## src/rtl/dnn_output_eval.sv

```systemverilog
// Output evaluation stage: reassembles serially delivered ideal-output chunks,
// compares them with the network output, and accumulates windowed accuracy.
module dnn_output_eval #(
  parameter int NOUT      = 16,
  parameter int NOUT_USED = 10,
  parameter int ANS_W     = 1,
  parameter int CPC       = 18,
  parameter int WIN       = 1000,
  parameter int SKIP      = 2
) (
  input  logic                       clk,
  input  logic                       reset,
  input  logic                       en,
  input  logic [$clog2(CPC)-1:0]     cycle_index,
  input  logic [ANS_W-1:0]           ansL,
  input  logic [NOUT-1:0]            actL_alln,
  output logic                       eval_valid,
  output logic                       eval_correct,
  output logic                       acc_valid,
  output logic [$clog2(WIN+1)-1:0]   acc_count,
  output logic [31:0]                cases_total
);
  localparam int CIW = $clog2(CPC);
  localparam int AW  = $clog2(WIN+1);
  localparam int G   = NOUT / ANS_W;
  localparam int SKW = (SKIP > 0) ? $clog2(SKIP+1) : 1;
  localparam int WW  = (WIN > 1) ? $clog2(WIN) : 1;
  localparam logic [CIW-1:0] LAST_C   = CIW'(CPC-1);
  localparam logic [SKW-1:0] SKIP_V   = SKW'(SKIP);
  localparam logic [WW-1:0]  WIN_LAST = WW'(WIN-1);

  logic [NOUT-1:0] ideal_q, ideal_d;
  logic [SKW-1:0]  skip_q, skip_d;
  logic [WW-1:0]   win_q, win_d;
  logic [AW-1:0]   corr_q, corr_d;
  logic [AW-1:0]   acc_q, acc_d;
  logic [31:0]     tot_q, tot_d;
  logic            ev_q, ec_q, av_q;
  logic            ev_d, ec_d, av_d;
  logic            eval_now, counted, match, last;
  int              ci, cap_g;

  // Chunk g arrives at cycle (g+2) mod G, so cycle c lands in chunk (c-2) mod G.
  always_comb begin
    ideal_d = ideal_q;
    ci      = int'(cycle_index);
    cap_g   = 0;
    if (ci < G) begin
      cap_g = (ci + 2*G - 2) % G;
      for (int k = 0; k < G; k++)
        if (k == cap_g) ideal_d[k*ANS_W +: ANS_W] = ansL;
    end
  end

  assign eval_now = en && (cycle_index == LAST_C);
  assign match    = (ideal_q[NOUT_USED-1:0] == actL_alln[NOUT_USED-1:0]);
  assign counted  = eval_now && (skip_q == SKIP_V);
  assign last     = (win_q == WIN_LAST);

  always_comb begin
    skip_d = skip_q;
    win_d  = win_q;
    corr_d = corr_q;
    acc_d  = acc_q;
    tot_d  = tot_q;
    ev_d   = counted;
    ec_d   = counted && match;
    av_d   = counted && last;
    if (eval_now && skip_q != SKIP_V)
      skip_d = skip_q + 1'b1;
    if (counted) begin
      if (tot_q != 32'hFFFF_FFFF) tot_d = tot_q + 32'd1;
      if (last) begin
        acc_d  = corr_q + AW'(match);
        win_d  = '0;
        corr_d = '0;
      end else begin
        win_d  = win_q + 1'b1;
        corr_d = corr_q + AW'(match);
      end
    end
  end

  always_ff @(posedge clk or negedge reset) begin
    if (!reset) begin
      ideal_q <= '0;
      skip_q  <= '0;
      win_q   <= '0;
      corr_q  <= '0;
      acc_q   <= '0;
      tot_q   <= '0;
      ev_q    <= 1'b0;
      ec_q    <= 1'b0;
      av_q    <= 1'b0;
    end else begin
      ideal_q <= ideal_d;
      skip_q  <= skip_d;
      win_q   <= win_d;
      corr_q  <= corr_d;
      acc_q   <= acc_d;
      tot_q   <= tot_d;
      ev_q    <= ev_d;
      ec_q    <= ec_d;
      av_q    <= av_d;
    end
  end

  assign eval_valid   = ev_q;
  assign eval_correct = ec_q;
  assign acc_valid    = av_q;
  assign acc_count    = acc_q;
  assign cases_total  = tot_q;
endmodule

```

## config.mk

```make
export PLATFORM = asap7
export DESIGN_NAME = dnn_output_eval
export DESIGN_NICKNAME = d
export VERILOG_FILES = /design/src/rtl/dnn_output_eval.sv
export SDC_FILE = /design/constraint.sdc
export NUM_CORES = 1
export LEC_CHECK = 0
export BUFFER_PORTS_ARGS = -buffer_cell BUFx2_ASAP7_75t_R
export CAP_MARGIN = 15
export CORE_MARGIN = 1
export CORE_UTILIZATION = 55
export CORNER = TC
export DETAILED_ROUTE_END_ITERATION = 12
export HOLD_SLACK_MARGIN = 15.0
export PLACE_DENSITY = 0.77
export SETUP_SLACK_MARGIN = 10.0
export SYNTH_ARGS = -nofsm -noshare
export SYNTH_HDL_FRONTEND = slang
export SYNTH_SLANG_ARGS = --single-unit
```

## constraint.sdc

```tcl
# times in ps, capacitances in fF
create_clock -name clk -period 610 [get_ports clk]
set_input_delay 30.5 -clock clk [delete_from_list [all_inputs] [get_ports clk]]
set_output_delay 30.5 -clock clk [all_outputs]
set_load 1 [all_outputs]
```

==> results.py <==
metrics = {
    "logic_synthesis": {
        "synthArstFlopShare_pct": 100.0,
        "yosysMostFrequentCell": "DFFASRHQNx1",
        "syn_avg_cell_area_sq_um": 0.1499,
        "syn_inst": 420,
        "yosys.area.top_type": "DFFASRHQNx1",
        "synth-seq-cells": 77,
        "yosys_most_used_dff": "DFFASRHQNx1",
        "yosys-top-cells-count": "DFFASRHQNx1, INVx1, XNOR2x2, OR4x1, AO21x1",
        "synth_top_area_share_pct": 46.37,
        "mappedNetlistArea_sq_um": 62.94,
        "synthTopCellsByArea": "DFFASRHQNx1, XNOR2x2, INVx1",
        "yosysUniqueCellTypes": 41,
        "synth_warnings": 1,
        "yosysSeqAreaShare_pct": 46.37,
    },
    "drt": {
        "postRouteAntennaNets": 0,
        "drtIter0Drc": 35,
        "drt_wl_total_mm": 1.048,
        "via_per_inst": 6.527,
        "firstDrtPassIters": 4,
        "wl_per_cell_microns": 1.630,
        "vias": 4197,
        "drc": 0,
    },
    "floorplan": {
        "core.rowCount": 39,
        "ios": 70,
        "die_area_sq_um": 161.2,
        "die_w_microns": 12.70,
        "dieHeight_microns": 12.70,
        "start_util_pct": 56.19,
        "core_sq_um": 112.0,
    },
    "cts": {
        "clock-root-buffer": "BUFx4",
        "clock_sinks": 77,
        "clk_pin_slew_ps": 26,
        "cts_buffer_depth": 2,
        "cts_setup_buffers": 0,
        "post_cts_resized": 0,
        "insertion_delay_ps": 64,
        "cts_made_buffers": 9,
        "cts_max_level": 3,
        "cts_tree": "done",
    },
    "timing": {
        "period_needed_ps": 375.5,
        "worst_slack_ps": 234.5,
        "fmax_ghz": 2.663,
        "setup_violations": 0,
        "setup_tns_ps": 0,
        "rsz0062_at_grt": "false",
        "holdWs_ps": 10.86,
        "tightest_slew_ps": 255.5,
        "slew_headroom_pct": 20.15,
        "drv_slew": 0,
        "fin_worst_skew_ps": 4.852,
        "hold_viol_final": 0,
        "fin_crit_sh_pct": 61.55,
    },
    "pwr": {
        "leakage_nw": 56.59,
        "p_per_area_nw_per_um2": 4033,
        "ir_worst_vdd_mv": 1.979,
    },
    "placed_design": {
        "pre_cts_slack_ps": 213.4,
        "place.gp.congestion": 0.5262,
        "portBuffers": 63,
        "dpl-instance-area_sq_um": 71.84,
        "hpwl_microns": 769.2,
    },
    "critical_path": {
        "endpoint_kind": "flop",
        "cp.arrival_ps": 421,
        "cp_common_cell": "OR4x1",
        "r2r_setup_slack_ps": 235,
        "cp_data_required_time_ps": 656,
        "cp_slowest_cell": "OR4x1",
        "slowest_delay_ps": 95,
        "start_kind": "flop",
        "cp_cell_sequence": "XNOR2x2 > OR4x1 > OR4x1 > OR4x1 > XNOR2x2 > AO21x1",
        "criticalPathCategory": "reg2reg",
        "crit_path_max_fanout": 13,
    },
    "finish": {
        "drive_gt1_share_pct": 30.97,
        "nets": 585,
        "fin_area_sq_um": 73.80,
        "final_core_util_pct": 65.89,
        "fillCellCount": 591,
        "area_growth_pct": 17.26,
        "antenna_cells": 0,
    },
    "hold_path": {
        "hold_class": "in2async",
    },
    "global_routing": {
        "grt_pass1_wl_mm": 1.752,
        "grt_max_degree": 78,
        "grt_overflow": 0,
        "grtUsageTotal_pct": 8.110,
        "grt_pass1_vias": 4034,
    },
    "job": {
        "max_cap_violations": 0,
    },
    "status": {
        "status": "completed",
    },
}
## through the flow
stage,instances,power (W)
CTS,643,0.0002992
global placement,625,0.0001979
finish,643,0.0002976
detailed placement,625,0.0001993
floorplan,496,0.0001880
global route,643,0.0003069
## critical path, delay by kind of cell (launching register included)
| family | cells | cell delay (ps) |
|---|---|---|
| xor+xnor | 2 | 72 |
| compound gates | 1 | 18 |
| flops | 1 | 67 |
| simple gates | 3 | 199 |
## layer usage
layer	up-vias	GRT usage, %	wire [microns]
M7	-	0	0
M5	0	3.101	36
M6	0	0	0
M3	232	16.44	529
M4	49	2.686	95
M1	1591	-	-
M2	2325	17.67	386
## path summary, 6_finish.rpt
| kind | end | cells past startpoint | startpoint |
|---|---|---|---|
| min in group clk | eval_correct | 4 | actL_alln[8] |
| max in group asynchronous | acc_count[7] | 2 | reset |
| min | cases_total[9] | 2 | reset |
| max reg2reg | acc_count[9] | 6 | ideal_q[0] |
| max | acc_count[9] | 6 | ideal_q[0] |
| min reg2reg | cases_total[31] | 1 | cases_total[31] |
## flip-flops by register name, summed over array words and instances, names as in the netlist
signal and flops:
skip_q 2, cases_total 32, win_q 10, eval_correct 1, eval_valid 1, acc_count 10, corr_q 10, ideal_q 10
acc_valid 1
## timing repair
item | CTS | global route
endpoints found under the hold margin | 11 | 0
endpoints found under the setup margin | 0 | 0
hold buffers | 2 | 0
## cell usage in the layout (no fill, tap or decap), drive strengths merged, types with 2 or more instances in the layout
cell type	synthesis	final
AND2	21	21
AND3	9	9
AND4	2	2
AND5	4	4
AO21	24	24
AO221	2	2
AOI21	4	4
BUF	13	78
DFFASRHQN	77	77
INV	69	73
NAND2	12	12
NOR2	22	22
NOR3	4	4
OA21	10	10
OAI21	14	14
OAI22	2	2
OR2	13	13
OR3	27	27
OR4	26	26
OR5	15	15
TIEHI	1	77
XNOR2	37	37
XOR2	8	8
## report_power, final
group	internal (W)	switching [W]	leakage [nW]
clock	0.0000475	0.0000536	2.27
combinational	0.0000287	0.0000272	41.1
sequential	0.000127	0.0000139	13.2
## kinds of logic after synthesis
group | count (synthesis) | synth area share [%]
other cells | 1 | 0.06949
flops | 77 | 46.37
xor+xnor | 45 | 11.70
buf+inv | 82 | 7.088
compound gates | 59 | 9.868
simple gates | 156 | 24.90
## cell type report
class | count | area (sq um) | area share, %
clock buffers | 12 | 1.473 | 1.995
well taps | 78 | 2.274 | 3.082
multi-input cells | 260 | 29.25 | 39.63
flip-flops and latches | 77 | 29.19 | 39.55
repair buffers | 66 | 4.826 | 6.539
tie cells | 77 | 3.368 | 4.563
clock inverters | 4 | 0.3499 | 0.4741
inverters | 69 | 3.076 | 4.168
Power figures use the tool's default switching activity.
